### src/rtl/resized_frame_capture.sv
// Captures a video stream into a linear frame buffer sized width_exp x height_exp.
// Each write lands at row_base + col; short or long lines and sync glitches raise sticky flags.
module resized_frame_capture #(
    parameter int DATA_W = 8,
    parameter int ADDR_W = 20
) (
    input  logic              clk,
    input  logic              rst_n,
    input  logic              in_data_en,
    input  logic [DATA_W-1:0] data_in,
    input  logic              in_H_SYNC,
    input  logic              in_V_SYNC,
    input  logic [10:0]       width_exp,
    input  logic [10:0]       height_exp,
    input  logic              clear_err,
    output logic              wr_en,
    output logic [ADDR_W-1:0] wr_addr,
    output logic [DATA_W-1:0] wr_data,
    output logic              frame_done,
    output logic              line_err,
    output logic              frame_err,
    output logic [7:0]        frame_cnt
);

    localparam logic [1:0] S_IDLE = 2'd0;
    localparam logic [1:0] S_WAIT = 2'd1;
    localparam logic [1:0] S_LINE = 2'd2;
    localparam logic [1:0] S_DONE = 2'd3;

    logic [1:0]        r_state;
    logic [10:0]       r_row;
    logic [10:0]       r_col;
    logic [ADDR_W-1:0] r_row_base;
    logic              r_vs_d;
    logic              r_hs_d;
    logic              r_de_d;

    logic              w_vs_rise;
    logic              w_hs_rise;
    logic              w_de_fall;
    logic              w_size_ok;
    logic [10:0]       w_row_inc;

    logic [1:0]        w_state_nx;
    logic [10:0]       w_row_nx;
    logic [10:0]       w_col_nx;
    logic [ADDR_W-1:0] w_base_nx;
    logic              w_wr;
    logic [ADDR_W-1:0] w_wr_addr;
    logic              w_lerr_set;
    logic              w_ferr_set;
    logic              w_done;

    assign w_vs_rise = in_V_SYNC & ~r_vs_d;
    assign w_hs_rise = in_H_SYNC & ~r_hs_d;
    assign w_de_fall = r_de_d & ~in_data_en;
    assign w_size_ok = (width_exp != 11'd0) && (height_exp != 11'd0);
    assign w_row_inc = r_row + 11'd1;

    always_comb begin
        w_state_nx = r_state;
        w_row_nx   = r_row;
        w_col_nx   = r_col;
        w_base_nx  = r_row_base;
        w_wr       = 1'b0;
        w_wr_addr  = r_row_base + ADDR_W'(r_col);
        w_lerr_set = w_hs_rise & in_data_en;
        w_ferr_set = 1'b0;
        w_done     = 1'b0;

        if (!w_size_ok) begin
            w_state_nx = S_IDLE;
        end else if (w_vs_rise) begin
            // A frame sync always restarts at the top; a pixel on that cycle is row 0, col 0.
            w_ferr_set = (r_state == S_WAIT) || (r_state == S_LINE);
            w_row_nx   = 11'd0;
            w_base_nx  = '0;
            if (in_data_en) begin
                w_wr       = 1'b1;
                w_wr_addr  = '0;
                w_col_nx   = 11'd1;
                w_state_nx = S_LINE;
            end else begin
                w_col_nx   = 11'd0;
                w_state_nx = S_WAIT;
            end
        end else begin
            case (r_state)
                S_IDLE, S_DONE: begin
                    if (in_data_en) begin
                        w_wr       = 1'b1;
                        w_wr_addr  = '0;
                        w_row_nx   = 11'd0;
                        w_base_nx  = '0;
                        w_col_nx   = 11'd1;
                        w_state_nx = S_LINE;
                    end
                end
                S_WAIT, S_LINE: begin
                    if (in_data_en) begin
                        w_state_nx = S_LINE;
                        if (r_col < width_exp) begin
                            w_wr     = 1'b1;
                            w_col_nx = r_col + 11'd1;
                        end else begin
                            w_lerr_set = 1'b1;
                        end
                    end else if (r_state == S_LINE && w_de_fall) begin
                        if (r_col != width_exp) begin
                            w_lerr_set = 1'b1;
                        end
                        w_base_nx = r_row_base + ADDR_W'(width_exp);
                        w_row_nx  = w_row_inc;
                        w_col_nx  = 11'd0;
                        if (w_row_inc == height_exp) begin
                            w_done     = 1'b1;
                            w_state_nx = S_DONE;
                        end else begin
                            w_state_nx = S_WAIT;
                        end
                    end
                end
                default: w_state_nx = S_IDLE;
            endcase
        end
    end

    always_ff @(posedge clk or negedge rst_n) begin
        if (!rst_n) begin
            r_state    <= S_IDLE;
            r_row      <= 11'd0;
            r_col      <= 11'd0;
            r_row_base <= '0;
            r_vs_d     <= 1'b0;
            r_hs_d     <= 1'b0;
            r_de_d     <= 1'b0;
            wr_en      <= 1'b0;
            wr_addr    <= '0;
            wr_data    <= '0;
            frame_done <= 1'b0;
            line_err   <= 1'b0;
            frame_err  <= 1'b0;
            frame_cnt  <= 8'd0;
        end else begin
            r_state    <= w_state_nx;
            r_row      <= w_row_nx;
            r_col      <= w_col_nx;
            r_row_base <= w_base_nx;
            r_vs_d     <= in_V_SYNC;
            r_hs_d     <= in_H_SYNC;
            r_de_d     <= in_data_en;
            wr_en      <= w_wr;
            if (w_wr) begin
                wr_addr <= w_wr_addr;
                wr_data <= data_in;
            end
            frame_done <= w_done;
            if (w_done) begin
                frame_cnt <= frame_cnt + 8'd1;
            end
            // A new error event on the same cycle as clear_err keeps the flag set.
            if (w_lerr_set) begin
                line_err <= 1'b1;
            end else if (clear_err) begin
                line_err <= 1'b0;
            end
            if (w_ferr_set) begin
                frame_err <= 1'b1;
            end else if (clear_err) begin
                frame_err <= 1'b0;
            end
        end
    end

endmodule

### config.mk
export PLATFORM = ihp-sg13g2
export DESIGN_NAME = resized_frame_capture
export DESIGN_NICKNAME = d
export VERILOG_FILES = /design/src/rtl/resized_frame_capture.sv
export SDC_FILE = /design/constraint.sdc
export NUM_CORES = 1
export LEC_CHECK = 0
export BUFFER_PORTS_ARGS = -buffer_cell sg13g2_buf_2
export CAP_MARGIN = 10
export CORE_MARGIN = 24
export CORE_UTILIZATION = 30
export DETAILED_ROUTE_END_ITERATION = 12
export MAX_ROUTING_LAYER = Metal4
export PLACE_DENSITY = 0.49
export SLEW_MARGIN = 30
export SYNTH_ARGS = -nofsm -noshare
export SYNTH_HDL_FRONTEND = slang
export SYNTH_SLANG_ARGS = --single-unit
### constraint.sdc
create_clock -name clk -period 2.7 [get_ports clk]
set_input_delay 0.54 -clock clk [delete_from_list [all_inputs] [get_ports clk]]
set_output_delay 0.54 -clock clk [all_outputs]
set_load 0.02 [all_outputs]
==> results of run 1 <==
-- registers in the layout, summed over array words and instances (netlist names), 2 cells and up --
name        count
r_row_base     20
r_row          11
wr_addr        20
frame_cnt       8
r_col          11
wr_data         8
r_state         2
-- how the worst max path moves through the flow --
stage                                    start                  endpoint  slack [ns]  cells after the start
after floorplan                   width_exp[0]      r_col[7]$_DFFE_PN0P_        0.77                     11
after global placement            width_exp[4]    wr_data[5]$_DFFE_PN0P_        0.49                     10
after detailed placement          width_exp[9]    wr_data[4]$_DFFE_PN0P_        0.36                      9
after CTS                 r_row[2]$_DFFE_PN0P_  frame_cnt[4]$_DFFE_PN0P_        0.49                      9
after global routing      r_row[2]$_DFFE_PN0P_  frame_cnt[4]$_DFFE_PN0P_        0.30                      9
final                     r_row[2]$_DFFE_PN0P_  frame_cnt[4]$_DFFE_PN0P_        0.50                      9
-- stage by stage --
stage | utilization [%] | hold WS (ns) | total power [W] | instance area, sq um | cells
2_1_floorplan | - | 0.281 | 0.00283 | 10400 | 699
3_3_place_gp | 31.8 | 0.271 | 0.00303 | 10700 | 761
3_5_place_dp | 31.8 | 0.275 | 0.00305 | 10700 | 761
4_1_cts | 34.2 | 0.284 | 0.00439 | 11500 | 787
5_1_grt | 34.2 | 0.300 | 0.00457 | 11500 | 787
6_report | 34.2 | 0.280 | 0.00436 | 11500 | 787
-- cell usage in the layout (no fill, tap or decap), drive strengths merged, types with 8 or more instances in the layout --
cell / instances
nor2: 51
nor4: 13
nand4: 14
o21ai: 81
nand2b: 16
xor2: 26
xnor2: 42
buf: 144
inv: 41
nor2b: 8
a21o: 14
mux2: 14
a22oi: 14
and3: 8
dfrbpq: 87
a21oi: 34
nor3: 32
nand3: 26
nand2: 75
and2: 19
-- layout make-up --
| cell class | instances | area (sq um) |
|---|---|---|
| fill | 2238 | 22200 |
| multi-input combinational | 515 | 5230 |
| sequential | 87 | 4260 |
| timing repair buffer | 127 | 1060 |
| clock buffer | 17 | 749 |
| inverter | 32 | 174 |
| clock inverter | 9 | 49.0 |
-- layer usage --
layer | track usage [%] | wire length, microns | up-vias
Metal5 | - | 0 | -
Metal4 | 0.0479 | 358 | 0
Metal3 | 9.72 | 11200 | 72
Metal2 | 12.7 | 10900 | 2315
Metal1 | - | - | 2608
-- logic make-up after synthesis --
family	Yosys count	share of synthesized area (%)
mux	14	2.49
flops	87	41.1
compound gates	150	14.3
buf+inv	97	8.35
simple gates	283	24.2
xor+xnor	68	9.53
-- critical path: stages, from the launching register on --
cell and delay (ns):
dfrbpq_1 0.26, nand4_1 0.38, nor2_2 0.22, nand4_1 0.26
mux2_2 0.20, a22oi_1 0.11, nor3_2 0.19, and3_1 0.24
nand3_1 0.12, xnor2_1 0.11
-- power by group through the flow --
stage / clock network [W] / registers (W) / logic [W]
2_1_floorplan: 0 / 0.00209 / 0.000740
3_3_place_gp: 0 / 0.00213 / 0.000903
3_5_place_dp: 0 / 0.00213 / 0.000915
4_1_cts: 0.00136 / 0.00212 / 0.000919
5_1_grt: 0.00141 / 0.00214 / 0.00103
6_report: 0.00133 / 0.00212 / 0.000912
==> results.json, run 1 <==
{
  "finalHoldViolCount": 0,
  "reg2regPathDepth": 9,
  "synthTopCellsByCount": "dfrbpq_1, o21ai_1, nand2_1",
  "whs_endpoint": "wr_addr[4]$_DFFE_PN0P_",
  "end_kind": "register",
  "die_h_microns": 234,
  "failed_checks": "fanout limit",
  "netlist.area_leader.share_pct": 41.1,
  "synth_most_common_cell": "dfrbpq_1",
  "grt_max_degree": 17,
  "cp.required_ns": 2.88,
  "ys_types": 35,
  "fp.coreArea_sq_mm": 0.0337,
  "avgSynthCellArea_sq_um": 14.8,
  "drtIter0Drc": 258,
  "wl_per_cell_microns": 28.5,
  "io-pin-count": 76,
  "synthCells": 699,
  "critPathLaunchType": "register",
  "holdBufCountCts": 0,
  "grt_pass1_wl_microns": 34800,
  "synth_top_area_cell": "dfrbpq_1",
  "ys_seq_area_share_pct": 41.1,
  "overflow": 0,
  "path_clk_slew_ns": 0.03,
  "worst_slack_ns": 0.501,
  "row_count": 48,
  "setup_violations": 0,
  "tritoncts": "built",
  "whs_path_depth": 2,
  "routed_wl_microns": 22400,
  "grt_pass1_vias": 5151,
  "antenna_cells": 0,
  "worst_slew_margin_rel_pct": 79.5,
  "place_hpwl_microns": 17800,
  "clock_skew_ns": 0.00318,
  "antenna_found_initial": 0,
  "slew_violations": 0,
  "area_growth_pct": 11.2,
  "rr_startpoint": "r_row[2]$_DFFE_PN0P_",
  "ys.flop_type": "dfrbpq_1",
  "netlist_area_sq_mm": 0.0104,
  "drc": 0,
  "numCtsBuffers": 17,
  "grt.total_usage_pct": 7.68,
  "pre_cts_slack_ns": 0.360,
  "cts_resized": 0,
  "path_class": "register to register",
  "vdd_drop_max_uv": 6820,
  "reg2reg_to": "frame_cnt[4]$_DFFE_PN0P_",
  "layout-drive-gt1-share_pct": 13.0,
  "hp-class": "register to register",
  "rsz0062_at_grt": "no",
  "initial_core_util_pct": 30.7,
  "cp_data_arrival_time_ns": 2.38,
  "seqPwrFrac_pct": 48.6,
  "tap_cells": 0,
  "clockRootBuffer": "buf_8",
  "worstHoldStart": "wr_addr[4]$_DFFE_PN0P_",
  "fin_crit_sh_pct": 81.5,
  "critPathMaxFanout": 7,
  "p_sw_share_pct": 25.8,
  "viasPerCell": 6.35,
  "p_per_area_mw_per_mm2": 378,
  "die_area_sq_mm": 0.0547,
  "cts_setup_buffers": 0,
  "vias": 4995,
  "drv_fanout": 1,
  "internal_power_w": 0.00323,
  "cap_violations": 0,
  "ant_nets": 0,
  "clk_path_buf_depth": 2,
  "period_minus_slack_ns": 2.20,
  "reg2reg_setup_slack_ns": 0.50,
  "gp_congestion": 0.646,
  "status": "finished, violations left",
  "cts-htree-levels": 4,
  "leakagePower_nw": 1440,
  "clock_sinks": 87,
  "tightest_slew_ns": 0.515,
  "setup-tns-final_ns": 0,
  "pwr-share-clk_pct": 30.5,
  "nets": 816,
  "io_buffers": 75,
  "max_clock_freq_mhz": 455,
  "yosysWarnings": 1,
  "pwr-share-comb_pct": 20.9,
  "clk_latency_ns": 0.30,
  "p_sw_w": 0.00112,
  "ys_seq_elements": 87,
  "synth.area.top_cells": "dfrbpq_1, o21ai_1, xnor2_1",
  "fp.dieW_microns": 234,
  "dr.pass1.iters": 4,
  "synth_nets": 735
}
No activity file was read; power rests on OpenSTA's default activity.
==> inputs of run 2 (changes only) <==
- PLACE_DENSITY: 0.49 -> 0.5
- clock period: 2.7 -> 1.83 ns (I/O delays scaled with it)
==> results.json, run 2 (synthesis gave the netlist of run 1 again) <==
{
  "drtIter0Drc": 206,
  "fp.dieW_microns": 234,
  "tap_cells": 0,
  "hp-class": "input port to register",
  "reg.largest.list": "r_row_base x20, wr_addr x20",
  "finalNonFillerCells": 847,
  "tightest_slew_ns": 0.338,
  "worst_slew_margin_rel_pct": 86.5,
  "grt_max_degree": 17,
  "area_growth_pct": 16.8,
  "setup_violations": 0,
  "place_hpwl_microns": 17400,
  "holdBufCountCts": 0,
  "drc": 0,
  "seqPwrFrac_pct": 47.5,
  "dr.pass1.iters": 4,
  "viasPerCell": 6.05,
  "path_clk_slew_ns": 0.03,
  "numCtsBuffers": 17,
  "cp_data_arrival_time_ns": 1.87,
  "path_class": "register to register",
  "internal_power_w": 0.00485,
  "p_per_area_mw_per_mm2": 539,
  "slew_violations": 0,
  "antenna_found_initial": 0,
  "layout-drive-gt1-share_pct": 15.8,
  "period_minus_slack_ns": 1.69,
  "initial_core_util_pct": 30.7,
  "critPathMaxFanout": 6,
  "wl_per_cell_microns": 26.0,
  "clk_path_buf_depth": 2,
  "grt_pass1_vias": 5470,
  "clock_skew_ns": 0.00932,
  "row_count": 48,
  "leakagePower_nw": 1410,
  "finalHoldViolCount": 0,
  "antenna_cells": 0,
  "rsz0062_at_grt": "yes",
  "grt.total_usage_pct": 7.52,
  "cts-htree-levels": 4,
  "worst_slack_ns": 0.140,
  "gp_congestion": 0.651,
  "layout_commonest_cell": "buf_2",
  "pwr-share-clk_pct": 30.0,
  "clock_sinks": 87,
  "overflow": 0,
  "postLayoutCoreUtil_pct": 35.9,
  "status": "finished, violations left",
  "p_sw_share_pct": 25.5,
  "io_buffers": 75,
  "whs_path_depth": 1,
  "fp.coreArea_sq_mm": 0.0337,
  "max_clock_freq_mhz": 592,
  "failed_checks": "fanout limit",
  "end_kind": "register",
  "io-pin-count": 76,
  "dpl.cell_count": 815,
  "die_area_sq_mm": 0.0547,
  "clk_latency_ns": 0.30,
  "critPathLaunchType": "register",
  "vias": 5125,
  "p_sw_w": 0.00166,
  "pre_cts_slack_ns": -0.0228,
  "fin_crit_sh_pct": 92.3,
  "reg2regPathDepth": 11,
  "vdd_drop_max_uv": 9470,
  "ff_latch_area_sq_mm": 0.00427,
  "cp.required_ns": 2.01,
  "n_fill_cell": 2201,
  "multi_input_comb_area_sq_mm": 0.00523,
  "drv_fanout": 1,
  "final_cell_mix": "buf_2, dfrbpq_1, buf_1",
  "pwr-share-comb_pct": 22.5,
  "nets": 876,
  "clockRootBuffer": "buf_8",
  "die_h_microns": 234,
  "tritoncts": "built",
  "ant_nets": 0,
  "grt_pass1_wl_microns": 34200,
  "cap_violations": 0,
  "routed_wl_microns": 22000
}
-- run 2: cell types whose count changed in the layout (fill, tap and decap cells not counted), sizes merged --
cell	before	now
buf	144	204
-- run 2: through the flow --
stage | hold WS [ns] | TNS [ns] | total power, W | cell area (sq um)
final | 0.160 | 0 | 0.00652 | 12100
after global routing | 0.117 | -0.0216 | 0.00685 | 12100
after CTS | 0.136 | 0 | 0.00654 | 12000
after detailed placement | 0.272 | -0.0495 | 0.00456 | 11200
after global placement | 0.272 | -0.331 | 0.00456 | 11200
after floorplan | 0.281 | 0 | 0.00417 | 10400
-- run 2: metal layers --
layer,vias to the layer above,wire length [microns],track usage (%)
Metal5,-,0,-
Metal1,2718,-,-
Metal3,32,11300,10.0
Metal2,2375,10600,11.8
Metal4,0,122,0
-- run 2: final timing paths --
path	start	to	slack, ns
worst max-delay path	r_row[3]$_DFFE_PN0P_	frame_cnt[5]$_DFFE_PN0P_	0.14
worst min-delay path	in_H_SYNC	r_hs_d$_DFF_PN0_	0.16
worst max register to register	r_row[3]$_DFFE_PN0P_	frame_cnt[5]$_DFFE_PN0P_	0.14
worst min register to register	frame_cnt[7]$_DFFE_PN0P_	frame_cnt[7]$_DFFE_PN0P_	0.28
max in group asynchronous	rst_n	r_row_base[19]$_DFFE_PN0P_	0.94
min in group asynchronous	rst_n	r_row_base[2]$_DFFE_PN0P_	0.33
-- run 2: critical path, stage by stage, from the launching register on --
cell	delay (ns)
dfrbpq_2	0.19
nand4_1	0.17
buf_2	0.13
nor2_2	0.07
nand4_1	0.16
buf_2	0.13
xor2_1	0.08
a22oi_1	0.10
nor3_2	0.13
and3_2	0.20
nand3_1	0.10
xnor2_1	0.11
-- run 2: power groups by stage --
stage	Sequential, W	Combinational [W]	Clock (W)
CTS	0.00309	0.00146	0.00199
global route	0.00313	0.00165	0.00207
global placement	0.00311	0.00144	0
finish	0.00310	0.00147	0.00195
floorplan	0.00308	0.00109	0
detailed placement	0.00311	0.00144	0
-- run 2: timing repair --
action / 4_1_cts / 5_1_grt
resized for setup: 1 / 11
cloned: 0 / 0
setup buffers: 1 / 5
pin swaps: 1 / 15
endpoints found under the setup margin: 2 / 23
-- run 2: area by class of cell --
class                      count  area share (%)
clock buffer                  17            6.19
clock inverter                 9           0.405
inverter                      32            1.44
multi-input combinational    515            43.3
sequential                    87            35.3
timing repair buffer         187            13.4
==> inputs of run 3 (changes only) <==
- CTS_BUF_LIST: unset -> sg13g2_buf_16
==> results.json, run 3 (synthesis gave the netlist of run 1 again) <==
{
  "failed_checks": "fanout limit",
  "path_cells": "nand4_1 -> buf_2 -> nor2_2 -> nand4_1 -> buf_2 -> xor2_1 -> a22oi_1 -> nor3_2 -> and3_2 -> nand3_1 -> xnor2_1",
  "cap_violations": 0,
  "vias": 5130,
  "period_minus_slack_ns": 1.70,
  "end_kind": "register",
  "io_buffers": 75,
  "seqPwrFrac_pct": 47.3,
  "dpl.cell_count": 815,
  "layout-drive-gt1-share_pct": 16.1,
  "grt_pass1_wl_microns": 34300,
  "slew_violations": 0,
  "reg.largest.list": "r_row_base x20, wr_addr x20",
  "clk_path_buf_depth": 2,
  "pwr-share-comb_pct": 22.5,
  "fp.dieW_microns": 234,
  "area_growth_pct": 17.0,
  "clock_sinks": 87,
  "tritoncts": "built",
  "critPathSlowestCell": "and3_2",
  "ant_nets": 0,
  "status": "finished, violations left",
  "p_sw_share_pct": 25.3,
  "fin_crit_sh_pct": 92.8,
  "path_clk_slew_ns": 0.02,
  "p_per_area_mw_per_mm2": 540,
  "critPathMaxFanout": 6,
  "final_cell_mix": "buf_2, buf_1, dfrbpq_1",
  "cp.required_ns": 1.93,
  "setup-tns-final_ns": 0,
  "finalHoldViolCount": 0,
  "antenna_cells": 0,
  "viasPerCell": 6.06,
  "overflow": 0,
  "die_h_microns": 234,
  "grt.total_usage_pct": 7.52,
  "nets": 876,
  "leakagePower_nw": 1410,
  "crit_buf_inv": 2,
  "crit_family": "simple AND/OR/NAND/NOR gates",
  "drc": 0,
  "tap_cells": 0,
  "internal_power_w": 0.00489,
  "drtIter0Drc": 185,
  "clock_skew_ns": 0.00979,
  "max_clock_freq_mhz": 589,
  "p_sw_w": 0.00166,
  "grt_pass1_vias": 5469,
  "cts-htree-levels": 4,
  "pwr-share-clk_pct": 30.2,
  "place_hpwl_microns": 17400,
  "routed_wl_microns": 22000,
  "finalNonFillerCells": 847,
  "path_class": "register to register",
  "clk_latency_ns": 0.22,
  "worst_slack_ns": 0.132,
  "layout_commonest_cell": "buf_2",
  "initial_core_util_pct": 30.7,
  "rsz0062_at_grt": "yes",
  "pre_cts_slack_ns": -0.0228,
  "setup_violations": 0,
  "antenna_found_initial": 0,
  "tightest_slew_ns": 0.338,
  "critPathLaunchType": "register",
  "cp_data_arrival_time_ns": 1.80,
  "row_count": 48,
  "vdd_drop_max_uv": 10700,
  "fp.coreArea_sq_mm": 0.0337,
  "worst_slew_margin_rel_pct": 86.5,
  "io-pin-count": 76,
  "hp-class": "input port to register",
  "dr.pass1.iters": 5,
  "slowest_delay_ns": 0.20,
  "wl_per_cell_microns": 26.0,
  "die_area_sq_mm": 0.0547,
  "holdBufCountCts": 0,
  "grt_max_degree": 17,
  "gp_congestion": 0.651,
  "clockRootBuffer": "buf_16",
  "numCtsBuffers": 17,
  "drv_fanout": 1,
  "n_fill_cell": 2197
}
[run 3: changes by cell type in the layout (fill, tap and decap cells not counted)]
cell	change
a21oi_1	-1
a21oi_2	+1
buf_16	+1
buf_8	-1
dfrbpq_1	-1
dfrbpq_2	+1
[run 3: final cells by class]
type | instances | area (sq um) | area share (%)
Multi-Input combinational cell | 515 | 5240 | 43.2
Sequential cell | 87 | 4270 | 35.2
Timing Repair Buffer | 187 | 1620 | 13.4
Clock buffer | 17 | 771 | 6.36
Inverter | 32 | 174 | 1.44
Clock inverter | 9 | 49.0 | 0.404
[run 3: what timing repair did]
item                       in CTS  in global routing
pin swaps                       1                 16
setup endpoints to repair       2                 24
resized for setup               1                 13
setup buffers                   1                  5
[run 3: path summary, 6_finish.rpt]
check	from	to	slack (ns)	depth (start not counted)
max	r_row[3]$_DFFE_PN0P_	frame_cnt[5]$_DFFE_PN0P_	0.13	11
min	in_H_SYNC	r_hs_d$_DFF_PN0_	0.24	1
max reg2reg	r_row[3]$_DFFE_PN0P_	frame_cnt[5]$_DFFE_PN0P_	0.13	11
min reg2reg	frame_cnt[7]$_DFFE_PN0P_	frame_cnt[7]$_DFFE_PN0P_	0.28	1
max in group asynchronous	rst_n	r_row_base[19]$_DFFE_PN0P_	0.86	3
min in group asynchronous	rst_n	r_row_base[3]$_DFFE_PN0P_	0.41	1
[run 3: per-stage QoR]
stage | utilization (%) | power [W] | hold WS (ns) | cell area [sq um]
finish | 36.0 | 0.00655 | 0.240 | 12100
detailed placement | 33.3 | 0.00456 | 0.272 | 11200
floorplan | - | 0.00417 | 0.281 | 10400
CTS | 35.7 | 0.00657 | 0.213 | 12000
global route | 36.0 | 0.00689 | 0.191 | 12100
global placement | 33.3 | 0.00456 | 0.272 | 11200
[run 3: power groups by stage]
| stage | clock (W) | sequential (W) | combinational, W |
|---|---|---|---|
| floorplan | 0 | 0.00308 | 0.00109 |
| global placement | 0 | 0.00311 | 0.00144 |
| detailed placement | 0 | 0.00311 | 0.00144 |
| CTS | 0.00201 | 0.00309 | 0.00146 |
| global route | 0.00210 | 0.00313 | 0.00165 |
| finish | 0.00198 | 0.00310 | 0.00147 |
[run 3: metal layers]
metal | routed length [microns] | track usage (%)
Metal5 | 0 | -
Metal4 | 160 | 0
Metal3 | 11400 | 10.0
Metal2 | 10500 | 11.8
[run 3: worst reg2reg max path, delay by kind of cell (launching register included)]
kind | cells | stage delay [ns]
AO/OA/AOI/OAI | 1 | 0.10
flip-flops | 1 | 0.19
AND/OR/NAND/NOR | 6 | 0.85
XOR/XNOR | 2 | 0.19
buffers and inverters | 2 | 0.27
